File: config.mk
export PLATFORM = ihp-sg13g2
export DESIGN_NAME = pipeline_adder_hs
export DESIGN_NICKNAME = d
export VERILOG_FILES = /design/src/rtl/pipeline_adder_hs.sv
export SDC_FILE = /design/constraint.sdc
export NUM_CORES = 1
export LEC_CHECK = 0
export ABC_AREA = 1
export BUFFER_PORTS_ARGS = -buffer_cell sg13g2_buf_2
export CAP_MARGIN = 20
export CORE_MARGIN = 20
export CORE_UTILIZATION = 45
export DETAILED_ROUTE_END_ITERATION = 10
export GPL_ROUTABILITY_DRIVEN = 0
export PLACE_DENSITY = 0.71
export SLEW_MARGIN = 20
export SYNTH_ARGS = -nofsm -noshare
export SYNTH_HDL_FRONTEND = slang
export SYNTH_SLANG_ARGS = --single-unit
File: constraint.sdc
create_clock -name clk -period 1.6 [get_ports clk]
set_clock_uncertainty 0.1 [all_clocks]
set_input_delay 0.08 -clock clk [delete_from_list [all_inputs] [get_ports clk]]
set_output_delay 0.08 -clock clk [all_outputs]
set_load 0.02 [all_outputs]
File: src/rtl/pipeline_adder_hs.sv
// pipeline_adder_hs: carry-segmented pipelined adder with valid/ready
// handshake, pause and flush. Each stage adds one CHUNK of the operands using
// the carry registered by the previous stage, so the longest carry path is
// CHUNK+1 bits. The final stage drives sum/cout/out_valid straight from
// registers.
// Optional build macro: PIPE_ADDER_SUB_EN adds a per-operation 'sub' input
// (sum = a - b, cout = 1 means no borrow). Without it the block always adds.
module pipeline_adder_hs #(
   parameter int WIDTH  = 32,
   parameter int STAGES = 4
) (
   input  logic             clk,
   input  logic             rst_n,
   input  logic             pause,
   input  logic             flush,
   input  logic             in_valid,
   output logic             in_ready,
   input  logic [WIDTH-1:0] a,
   input  logic [WIDTH-1:0] b,
   input  logic             cin,
`ifdef PIPE_ADDER_SUB_EN
   input  logic             sub,
`endif
   output logic             out_valid,
   input  logic             out_ready,
   output logic [WIDTH-1:0] sum,
   output logic             cout
);

   localparam int CHUNK = WIDTH / STAGES;

   // Per-stage registers. r_opa/r_opb hold the operand chunks not yet
   // consumed, shifted down so the next chunk to add sits at the LSBs.
   logic             r_valid [STAGES];
   logic             r_carry [STAGES];
   logic [WIDTH-1:0] r_sum   [STAGES];
   logic [WIDTH-1:0] r_opa   [STAGES];
   logic [WIDTH-1:0] r_opb   [STAGES];

   // Per-stage next-state wires
   logic             w_valid_in  [STAGES];
   logic [CHUNK-1:0] w_chunk_a   [STAGES];
   logic [CHUNK-1:0] w_chunk_b   [STAGES];
   logic             w_cin_stage [STAGES];
   logic [WIDTH-1:0] w_sum_low   [STAGES];
   logic [WIDTH-1:0] w_rem_a     [STAGES];
   logic [WIDTH-1:0] w_rem_b     [STAGES];
   logic [CHUNK:0]   w_add       [STAGES];
   logic [WIDTH-1:0] w_sum_next  [STAGES];

   logic             w_adv;
   logic [WIDTH-1:0] w_b_eff;
   logic             w_cin_eff;

   // Subtraction is a + ~b + 1, so only stage 0's inputs change.
`ifdef PIPE_ADDER_SUB_EN
   assign w_b_eff   = sub ? ~b : b;
   assign w_cin_eff = sub ? 1'b1 : cin;
`else
   assign w_b_eff   = b;
   assign w_cin_eff = cin;
`endif

   // The whole pipeline moves as one; bubbles are not collapsed.
   assign w_adv     = rst_n & ~pause & ~flush & (~out_valid | out_ready);
   assign in_ready  = w_adv;

   assign out_valid = r_valid[STAGES-1];
   assign sum       = r_sum[STAGES-1];
   assign cout      = r_carry[STAGES-1];

   genvar gi;
   generate
      for (gi = 0; gi < STAGES; gi++) begin : g_stage
         if (gi == 0) begin : g_first
            assign w_valid_in[gi]  = in_valid;
            assign w_chunk_a[gi]   = a[CHUNK-1:0];
            assign w_chunk_b[gi]   = w_b_eff[CHUNK-1:0];
            assign w_cin_stage[gi] = w_cin_eff;
            assign w_sum_low[gi]   = '0;
            assign w_rem_a[gi]     = a >> CHUNK;
            assign w_rem_b[gi]     = w_b_eff >> CHUNK;
         end else begin : g_next
            assign w_valid_in[gi]  = r_valid[gi-1];
            assign w_chunk_a[gi]   = r_opa[gi-1][CHUNK-1:0];
            assign w_chunk_b[gi]   = r_opb[gi-1][CHUNK-1:0];
            assign w_cin_stage[gi] = r_carry[gi-1];
            assign w_sum_low[gi]   = r_sum[gi-1];
            assign w_rem_a[gi]     = r_opa[gi-1] >> CHUNK;
            assign w_rem_b[gi]     = r_opb[gi-1] >> CHUNK;
         end
         // One CHUNK+1 bit add per stage; its MSB is the only carry path.
         assign w_add[gi]      = {1'b0, w_chunk_a[gi]} + {1'b0, w_chunk_b[gi]}
                               + {{CHUNK{1'b0}}, w_cin_stage[gi]};
         assign w_sum_next[gi] = w_sum_low[gi]
                               | (WIDTH'(w_add[gi][CHUNK-1:0]) << (gi * CHUNK));
      end
   endgenerate

   // Pipeline registers: async reset, flush clears, otherwise shift on advance
   always_ff @(posedge clk or negedge rst_n) begin
      if (!rst_n) begin
         for (int k = 0; k < STAGES; k++) begin
            r_valid[k] <= 1'b0;
            r_carry[k] <= 1'b0;
            r_sum[k]   <= '0;
            r_opa[k]   <= '0;
            r_opb[k]   <= '0;
         end
      end else if (flush) begin
         for (int k = 0; k < STAGES; k++) begin
            r_valid[k] <= 1'b0;
            r_carry[k] <= 1'b0;
            r_sum[k]   <= '0;
            r_opa[k]   <= '0;
            r_opb[k]   <= '0;
         end
      end else if (w_adv) begin
         for (int k = 0; k < STAGES; k++) begin
            r_valid[k] <= w_valid_in[k];
            // Bubbles carry zero data so an idle output reads as zero.
            r_carry[k] <= w_valid_in[k] ? w_add[k][CHUNK] : 1'b0;
            r_sum[k]   <= w_valid_in[k] ? w_sum_next[k]   : '0;
            r_opa[k]   <= w_valid_in[k] ? w_rem_a[k]      : '0;
            r_opb[k]   <= w_valid_in[k] ? w_rem_b[k]      : '0;
         end
      end
   end

endmodule
==> results.toml, run 1 <==
[sta]
slew_viol_final = 0
max_freq_mhz = 652
setup_tns_ns = 0
hold_viol = 0
maxSlewHeadroom_pct = 89.3
tightestPinTransition_ns = 0.269
hold_ws_ns = 0.0886
worst_slack_ns = 0.0652
setup_violations = 0
drv_fanout = 1
min_period_ns = 1.53
fin_crit_sh_pct = 95.9

[worst_setup_path]
reg2reg_from = "out_valid"
worstPathArrival_ns = 1.67
r2r_setup_slack_ns = 0.14
path_class = "input pin to flip-flop"
crit_fanout = 3
startpoint_type = "input pin"
r2r.worst_path.cells = 10
required_ns = 1.74
end_kind = "flip-flop"
reg2reg_to = "r_opa[105]"

[route]
drc_errors = 0
wl_um = 27100
drtIter0Drc = 214
via_per_inst = 5.26
num_vias = 6376
antenna_left = 0
first_pass_iters = 4
routedWlPerCell_um = 22.4

[yosys]
avgSynthCellArea_um2 = 16.0
synth_fp_nets = 1018
synthTopCellsByCount = "nand2_1 (241), dfrbpq_1 (184), o21ai_1 (184), inv_1 (116), buf_1 (62)"
yosysMostFrequentCell = "nand2_1"
yosysTopAreaCell = "dfrbpq_1"
seq_area_frac_synth_pct = 59.4
syn_inst = 947
synth_area_um2 = 15200
ys.flop_type = "dfrbpq_1"
ys_ff_latch = 184
yosysWarnings = 1
synth_top_area_share_pct = 59.4
netlist_top_cells_area = "dfrbpq_1 (59%), nand2_1 (12%), o21ai_1 (11%)"
yosysUniqueCellTypes = 21

[floorplanning]
die_h_um = 224
core_um2 = 32600
tap_cells = 0
rows = 47
start_util_pct = 46.6
die-area_um2 = 50000
ios = 106
die_w_um = 224

[clock_network]
root_buffer = "buf_8"
cts_tree = "built"
clk_latency_ns = 0.37
h-tree-depth = 5
cts_buffers = 49
cts_sinks = 184
cts.path.max_buffers = 3
clkTransAtPathRegs_ns = 0.03

[placed_design]
port_buffers = 105
dp_hpwl_um = 19800
post-place-ws_ns = 0.113

[power]
switching_power_w = 0.00166
internal_power_w = 0.00950
switching_share_pct = 14.9
p_per_area_nw_per_um2 = 583
peakVddDrop_uv = 9650
power.leakage_nw = 974
power_frac_seq_pct = 56.5
power_frac_clock_pct = 39.3
p_comb_share_pct = 4.3

[min_path]
hold_depth = 6
hold_class = "input pin to flip-flop"
hp-start = "out_ready"
whs_endpoint = "r_sum[72]"

[global_routing]
grt_pass1_vias = 6701
antenna_found_initial = 0
track_usage_pct = 7.32
grt_pass1_wl_um = 43400
grt_max_degree = 17
overflow = 0

[layout]
drive_gt1_share_pct = 18.6
seqCellArea_um2 = 9010
fin_nets = 1277
antenna_cells = 0
multiInputGateArea_um2 = 4960
fillers = 1697
fin_util_pct = 58.8
syn_to_final_growth_pct = 26.3

[flow_run]
maxCapViolCount = 0

[run_status]
status = "finished, violations left"
violations = "max-fanout violations"
[registers in the layout, summed over array words and instances, names as in the netlist]
signal	cells
r_opa	48
r_opb	48
r_sum	48
sum	32
r_carry	3
r_valid	3
cout	1
out_valid	1
[critical path: stages]
cell	delay [ns]
dlygate4sd3_1	0.34
buf_2	0.08
xor2_1	0.14
nand2_2	0.08
nand2_2	0.05
nand2_2	0.05
nand2_2	0.05
nand2_2	0.06
nand2_2	0.04
nand2_2	0.06
and2_1	0.09
and2_1	0.07
dlygate4sd3_1	0.38
o21ai_1	0.09
[power by group through the flow]
| stage | Clock [W] | Sequential, W | Combinational, W |
|---|---|---|---|
| global route | 0.00466 | 0.00630 | 0.000524 |
| detailed placement | 0 | 0.00636 | 0.000338 |
| floorplan | 0 | 0.00636 | 0.000146 |
| finish | 0.00438 | 0.00630 | 0.000476 |
| CTS | 0.00445 | 0.00630 | 0.000476 |
| global placement | 0 | 0.00636 | 0.000334 |
[timing repair]
item,in CTS,in global routing
hold endpoints to repair,67,0
setup buffers,0,5
endpoints found under the setup margin,0,5
resized for setup,0,3
hold buffers,83,0
[cell usage in the layout, fill, tap and decap left out, types with 24 or more instances in the layout]
master	instances
nand2_1	241
o21ai_1	184
dfrbpq_1	184
inv_1	124
buf_2	110
buf_1	84
dlygate4sd3_1	80
nand2_2	52
nor2_1	39
buf_8	34
xor2_1	24
[kinds of logic after synthesis]
group / count (synthesis) / synth area share (%)
simple gates: 364 / 19.2
buf+inv: 189 / 7.92
compound gates: 186 / 11.2
flops: 184 / 59.4
xor+xnor: 24 / 2.30
[layer usage]
metal	track usage (%)	routed length, um
Metal2	19.4	15300
Metal3	10.6	10800
Metal4	0.331	1040
Metal5	0	0
[worst max path at each step]
| stage | startpoint | endpoint | slack (ns) |
|---|---|---|---|
| 2_1_floorplan | out_valid | r_carry[3] | 0.25 |
| 3_3_place_gp | rst_n | sum[3] | 0.13 |
| 3_5_place_dp | rst_n | sum[3] | 0.11 |
| 4_1_cts | a[1] | r_carry[3] | 0.03 |
| 5_1_grt | out_valid | r_opa[107] | -0.003 |
| 6_report | a[2] | r_sum[102] | 0.07 |
[metrics by stage]
stage | power (W) | std cells | area [um2]
2_1_floorplan | 0.00650 | 947 | 15200
3_3_place_gp | 0.00669 | 1071 | 16300
3_5_place_dp | 0.00669 | 1071 | 16300
4_1_cts | 0.0112 | 1211 | 19200
5_1_grt | 0.0115 | 1212 | 19200
6_report | 0.0112 | 1212 | 19200
[layout make-up]
class	instances	share of cell area (%)
Clock inverter	8	0.227
Timing Repair Buffer	278	15.6
Inverter	119	3.47
Clock buffer	49	7.85
Sequential cell	184	47.0
Multi-Input combinational cell	574	25.9
No activity file was read; power rests on OpenSTA's default activity.
==> inputs of run 2 (changes only) <==
--- a/config.mk
+++ b/config.mk
@@ -5,14 +5,13 @@
 export SDC_FILE = /design/constraint.sdc
 export NUM_CORES = 1
 export LEC_CHECK = 0
-export ABC_AREA = 1
 export BUFFER_PORTS_ARGS = -buffer_cell sg13g2_buf_2
 export CAP_MARGIN = 20
 export CORE_MARGIN = 20
 export CORE_UTILIZATION = 45
 export DETAILED_ROUTE_END_ITERATION = 10
 export GPL_ROUTABILITY_DRIVEN = 0
-export PLACE_DENSITY = 0.71
+export PLACE_DENSITY = 0.64
 export SLEW_MARGIN = 20
 export SYNTH_ARGS = -nofsm -noshare
 export SYNTH_HDL_FRONTEND = slang
==> run 2 against run 1 <==
Effect of this change: the run still ends with max-fanout violations unresolved; global-route usage increased by 0.060 points; core utilization fell by 1.6 points; synthesized area grew 4.0%; clock power is essentially flat; flip-flop and latch count stayed put; routed wire length rose by 4.4%; non-clock buffer count shrank 2; via count rose by 6.6%; worst hold slack got worse by 0.070 ns; combinational power fell by 0.8%; critical path type unchanged; largest cell class unchanged; largest power group unchanged.
==> results.toml, run 2 <==
[layout]
drive_gt1_share_pct = 15.0
final_cell_mix = "inv_1 (185), dfrbpq_1 (184), a22oi_1 (167), buf_2 (109), buf_1 (89)"
mostFrequentLayoutCell = "inv_1"
antenna_cells = 0
fin_nets = 1220
fin_util_pct = 57.2
syn_to_final_growth_pct = 22.9
top_regs = "r_opa (48), r_opb (48), r_sum (48)"

[sta]
min_period_ns = 1.44
setup_tns_ns = 0
maxSlewHeadroom_pct = 90.1
setup_violations = 0
max_freq_mhz = 697
slew_viol_final = 0
rsz0062_at_grt = "no"
hold_viol = 0
fin_crit_sh_pct = 89.7
tightestPinTransition_ns = 0.249
worst_slack_ns = 0.165
drv_fanout = 1

[run_status]
status = "finished, violations left"
violations = "max-fanout violations"

[global_routing]
metal2_usage_pct = 18.7
grt_pass1_vias = 6959
grt_max_degree = 17
antenna_found_initial = 0
use_metal3_pct = 11.4
grt-busiest-layer = "Metal2"
use_metal4_pct = 0.256
grt_pass1_wl_um = 45000
overflow = 0
track_usage_pct = 7.38

[power]
p_per_area_nw_per_um2 = 576
power.leakage_nw = 1050
peakVddDrop_uv = 15900

[clock_network]
cts.path.max_buffers = 3
cts_sinks = 184
clk_latency_ns = 0.37
clkTransAtPathRegs_ns = 0.03
cts_setup_buffers = 0
cts_buffers = 49
cts_tree = "built"
h-tree-depth = 5
root_buffer = "buf_8"

[worst_setup_path]
required_ns = 1.75
path_class = "input pin to flip-flop"
crit_start = "b[1]"
reg2reg_from = "r_opb[32]"
startpoint_type = "input pin"
end_kind = "flip-flop"
crit_fanout = 4
worstPathArrival_ns = 1.59

[placed_design]
dp_hpwl_um = 20900
port_buffers = 105
post-place-ws_ns = 0.105

[yosys]
ys_ff_latch = 184
netlist_top_cells_area = "dfrbpq_1 (57%), a22oi_1 (11%), inv_1 (6.1%)"
yosysUniqueCellTypes = 30
ys.flop_type = "dfrbpq_1"
avgSynthCellArea_um2 = 17.1
synth_comb_area_leader = "compound AO/OA/AOI/OAI gates"
synth-xor-area-share_pct = 5.34
synthSimpleGateAreaFrac_pct = 8.85
synth_top_area_share_pct = 57.2
synth_fp_nets = 995
yosysMostFrequentCell = "dfrbpq_1"
synth_compound_area_share_pct = 16.7
synth_area_um2 = 15800
seq_area_frac_synth_pct = 57.2
yosysWarnings = 1
muxShareOfSynthArea_pct = 0
yosysTopAreaCell = "dfrbpq_1"
syn_inst = 924
synthTopCellsByCount = "dfrbpq_1 (184), inv_1 (177), a22oi_1 (167), buf_1 (69), o21ai_1 (47)"

[route]
num_vias = 6800
drc_errors = 0
drtIter0Drc = 308
wl_um = 28400
routedWlPerCell_um = 24.6
via_per_inst = 5.89
antenna_left = 0
first_pass_iters = 4

[flow_run]
maxCapViolCount = 0

[floorplanning]
die_w_um = 227
start_util_pct = 46.6
core_um2 = 33900
tap_cells = 0
die-area_um2 = 51600
die_h_um = 227
rows = 48
ios = 106

[min_path]
hold_class = "input pin to async pin"
[run 2: cell count changes in the layout (fill, tap and decap cells not counted), sizes merged, moves of 24 or more]
cell	previous run	this run
o21ai	184	47
xnor2	0	35
nand2	293	43
inv	127	185
nor2	44	20
a22oi	0	167
[run 2: final cells by class]
type	count	area, um2
Timing Repair Buffer	276	2980
Fill cell	1755	14500
Inverter	177	963
Clock inverter	8	43.5
Clock buffer	49	1500
Sequential cell	184	9010
Multi-Input combinational cell	461	4880
[run 2: layer usage]
layer	routed length [um]	vias up
Metal3	12200	87
Metal5	0	-
Metal4	729	0
Metal2	15500	3020
Metal1	-	3693
[run 2: power breakdown]
part | internal, W | switching, W | total (W)
combinational | 0.000243 | 0.000229 | 0.000472
sequential | 0.00629 | 0.0000265 | 0.00631
clock | 0.00298 | 0.00140 | 0.00438
[run 2: cell families after synthesis]
family / after synthesis
AO/OA/AOI/OAI: 248
XOR/XNOR: 58
buffers and inverters: 279
flip-flops: 184
AND/OR/NAND/NOR: 155
[run 2: final timing paths]
check,to,slack [ns],cells after the start
setup / recovery,r_sum[97],0.16,8
hold / removal,r_sum[52],0.02,2
setup reg to reg,sum[31],0.23,6
hold reg to reg,sum[31],0.18,2
max in group asynchronous,r_opa[69],0.53,5
min in group clk,r_sum[102],0.02,6
[run 2: worst max-delay path: stages]
cell	delay [ns]
dlygate4sd3_1	0.36
buf_2	0.09
xnor2_1	0.08
dlygate4sd3_1	0.38
xnor2_1	0.09
dlygate4sd3_1	0.39
a22oi_1	0.08
inv_1	0.04
[run 2: stage by stage]
step	cells	area (um2)	total power (W)	hold slack (ns)
floorplan	924	15800	0.00653	0.0770
global placement	1030	16700	0.00672	0.155
detailed placement	1030	16700	0.00672	0.158
CTS	1155	19400	0.0112	0.00803
global route	1155	19400	0.0115	0.0243
finish	1155	19400	0.0112	0.0188
[run 2: repair_timing]
| item | CTS | global route |
|---|---|---|
| gates resized for setup | 0 | 0 |
| hold endpoints to repair | 58 | 0 |
| hold buffers | 68 | 0 |
==> inputs of run 3 (changes only) <==
--- a/config.mk
+++ b/config.mk
@@ -7,6 +7,7 @@
 export LEC_CHECK = 0
 export BUFFER_PORTS_ARGS = -buffer_cell sg13g2_buf_2
 export CAP_MARGIN = 20
+export CORE_ASPECT_RATIO = 1.25
 export CORE_MARGIN = 20
 export CORE_UTILIZATION = 45
 export DETAILED_ROUTE_END_ITERATION = 10
==> constraint.sdc (replaced) <==
create_clock -name clk -period 1.65 [get_ports clk]
set_clock_uncertainty 0.1 [all_clocks]
set_input_delay 0.0825 -clock clk [delete_from_list [all_inputs] [get_ports clk]]
set_output_delay 0.0825 -clock clk [all_outputs]
set_load 0.02 [all_outputs]
==> run 3 against run 2 <==
Effect of this change: the run still ends with max-fanout violations unresolved; flip-flop and latch count unchanged; sequential share of layout area is 0.25 points higher; largest cell class unchanged; critical path depth up 1; register-to-register slack got worse by 0.03 ns; routed wire length rose by 0.68%; clock power down 3%; core utilization is 0.67 points lower; via count fell by 0.18%; worst hold slack improved by 0.0053 ns; die area is 0.18% higher.
==> results.toml, run 3 (same netlist as run 2, synthesis figures left out) <==
[layout]
fin_nets = 1220
antenna_cells = 0
fillers = 1812
top_regs = "r_opa (48), r_opb (48), r_sum (48)"
final_cells = 1155
final_cell_mix = "inv_1 (185), dfrbpq_1 (184), a22oi_1 (167), buf_2 (114), buf_1 (91)"
mostFrequentLayoutCell = "inv_1"
drive_gt1_share_pct = 15.1
syn_to_final_growth_pct = 22.2

[sta]
hold_ws_ns = 0.0241
rsz0062_at_grt = "no"
hold_viol = 0
setup_violations = 0
fin_crit_sh_pct = 95.2
maxSlewHeadroom_pct = 88.2
max_freq_mhz = 637
worst_slack_ns = 0.0799
drv_fanout = 1
min_period_ns = 1.57
tightestPinTransition_ns = 0.296
slew_viol_final = 0
setup_tns_ns = 0

[worst_setup_path]
required_ns = 1.79
crit_start = "a[0]"
cpMaxStageDelayCell = "dlygate4sd3_1"
startpoint_type = "input pin"
crit_fanout = 7
end_kind = "flip-flop"
path_class = "input pin to flip-flop"
reg2reg_to = "r_sum[101]"
worstPathArrival_ns = 1.71
r2r.worst_path.cells = 6
reg2reg_from = "out_valid"
max_stage_delay_ns = 0.39
crit_chain = "dlygate4sd3_1 > buf_2 > o21ai_1 > nand3_1 > a21o_2 > a221oi_1 > xnor2_1 > dlygate4sd3_1 > o21ai_1"
crit_end = "r_sum[103]"
r2r_setup_slack_ns = 0.20

[route]
antenna_left = 0
num_vias = 6788
wl_metal4_um = 572
dr.max_layer_used = "Metal4"
routedWlPerCell_um = 24.7
drc_errors = 0
via_per_inst = 5.88
drtIter0Drc = 331
wl_metal3_um = 11800
wl_um = 28600
first_pass_iters = 4
metal2Wirelength_um = 16100

[clock_network]
cts_sinks = 184
cts_tree = "built"
cts.path.max_buffers = 3
cts_buffers = 49
clk_latency_ns = 0.37
h-tree-depth = 5
cts_setup_buffers = 0
clkTransAtPathRegs_ns = 0.03
root_buffer = "buf_8"

[global_routing]
grt_max_degree = 17
overflow = 0
grt_pass1_vias = 6824
grt_pass1_wl_um = 44700
track_usage_pct = 7.47
antenna_found_initial = 0

[run_status]
violations = "max-fanout violations"
status = "finished, violations left"

[floorplanning]
die_w_um = 207
core_um2 = 34100
die-area_um2 = 51700
tap_cells = 0
die_h_um = 249
rows = 54
start_util_pct = 46.3
ios = 106

[power]
peakVddDrop_uv = 8780
p_total_w = 0.0108
power.leakage_nw = 1060
p_per_area_nw_per_um2 = 561

[placed_design]
dpl.cell_count = 1031
post-place-ws_ns = 0.183
dp_hpwl_um = 21200
port_buffers = 105

[flow_run]
maxCapViolCount = 0

[min_path]
hold_class = "input pin to flip-flop"
==> run 3: critical path: cells and delay by family <==
kind,cells,cell delay [ns]
simple gates,1,0.11
buf+inv,3,0.83
xor+xnor,1,0.11
compound gates,4,0.57
==> run 3: through the flow <==
| stage | utilization (%) | cell area (um2) |
|---|---|---|
| 5_1_grt | 56.5 | 19300 |
| 2_1_floorplan | - | 15800 |
| 3_5_place_dp | 48.8 | 16600 |
| 6_report | 56.5 | 19300 |
| 4_1_cts | 56.5 | 19300 |
| 3_3_place_gp | 48.8 | 16600 |
==> run 3: area by class of cell <==
cell class,count,area [um2],share of cell area [%]
Multi-Input combinational cell,461,4880,25.3
Sequential cell,184,9010,46.8
Timing Repair Buffer,276,2870,14.9
Clock buffer,49,1500,7.80
Clock inverter,8,43.5,0.226
Inverter,177,963,5.00
==> run 3: power breakdown <==
group,internal [W],switching [W]
registers,0.00610,0.0000254
logic,0.000228,0.000224
clock network,0.00289,0.00136
==> run 3: how the worst min path moves through the flow <==
stage	start	end	slack (ns)	cells after the start
2_1_floorplan	rst_n	cout	0.08	0
4_1_cts	b[0]	r_sum[97]	0.0009	6
3_3_place_gp	a[14]	r_opa[102]	0.16	3
5_1_grt	b[0]	r_sum[97]	0.05	6
6_report	b[0]	r_sum[97]	0.02	6
3_5_place_dp	a[31]	r_opa[119]	0.16	3
==> run 3: what timing repair did <==
action / 4_1_cts / 5_1_grt
endpoints found under the setup margin: 0 / 2
hold endpoints to repair: 63 / 0
hold buffers: 67 / 0
gates resized for setup: 0 / 2
==> run 3: per-layer routing <==
metal   up-vias  global-route usage [%]
Metal5        -                       0
Metal2     3006                    19.6
Metal1     3685                       -
Metal4        0                       0
Metal3       97                    11.2
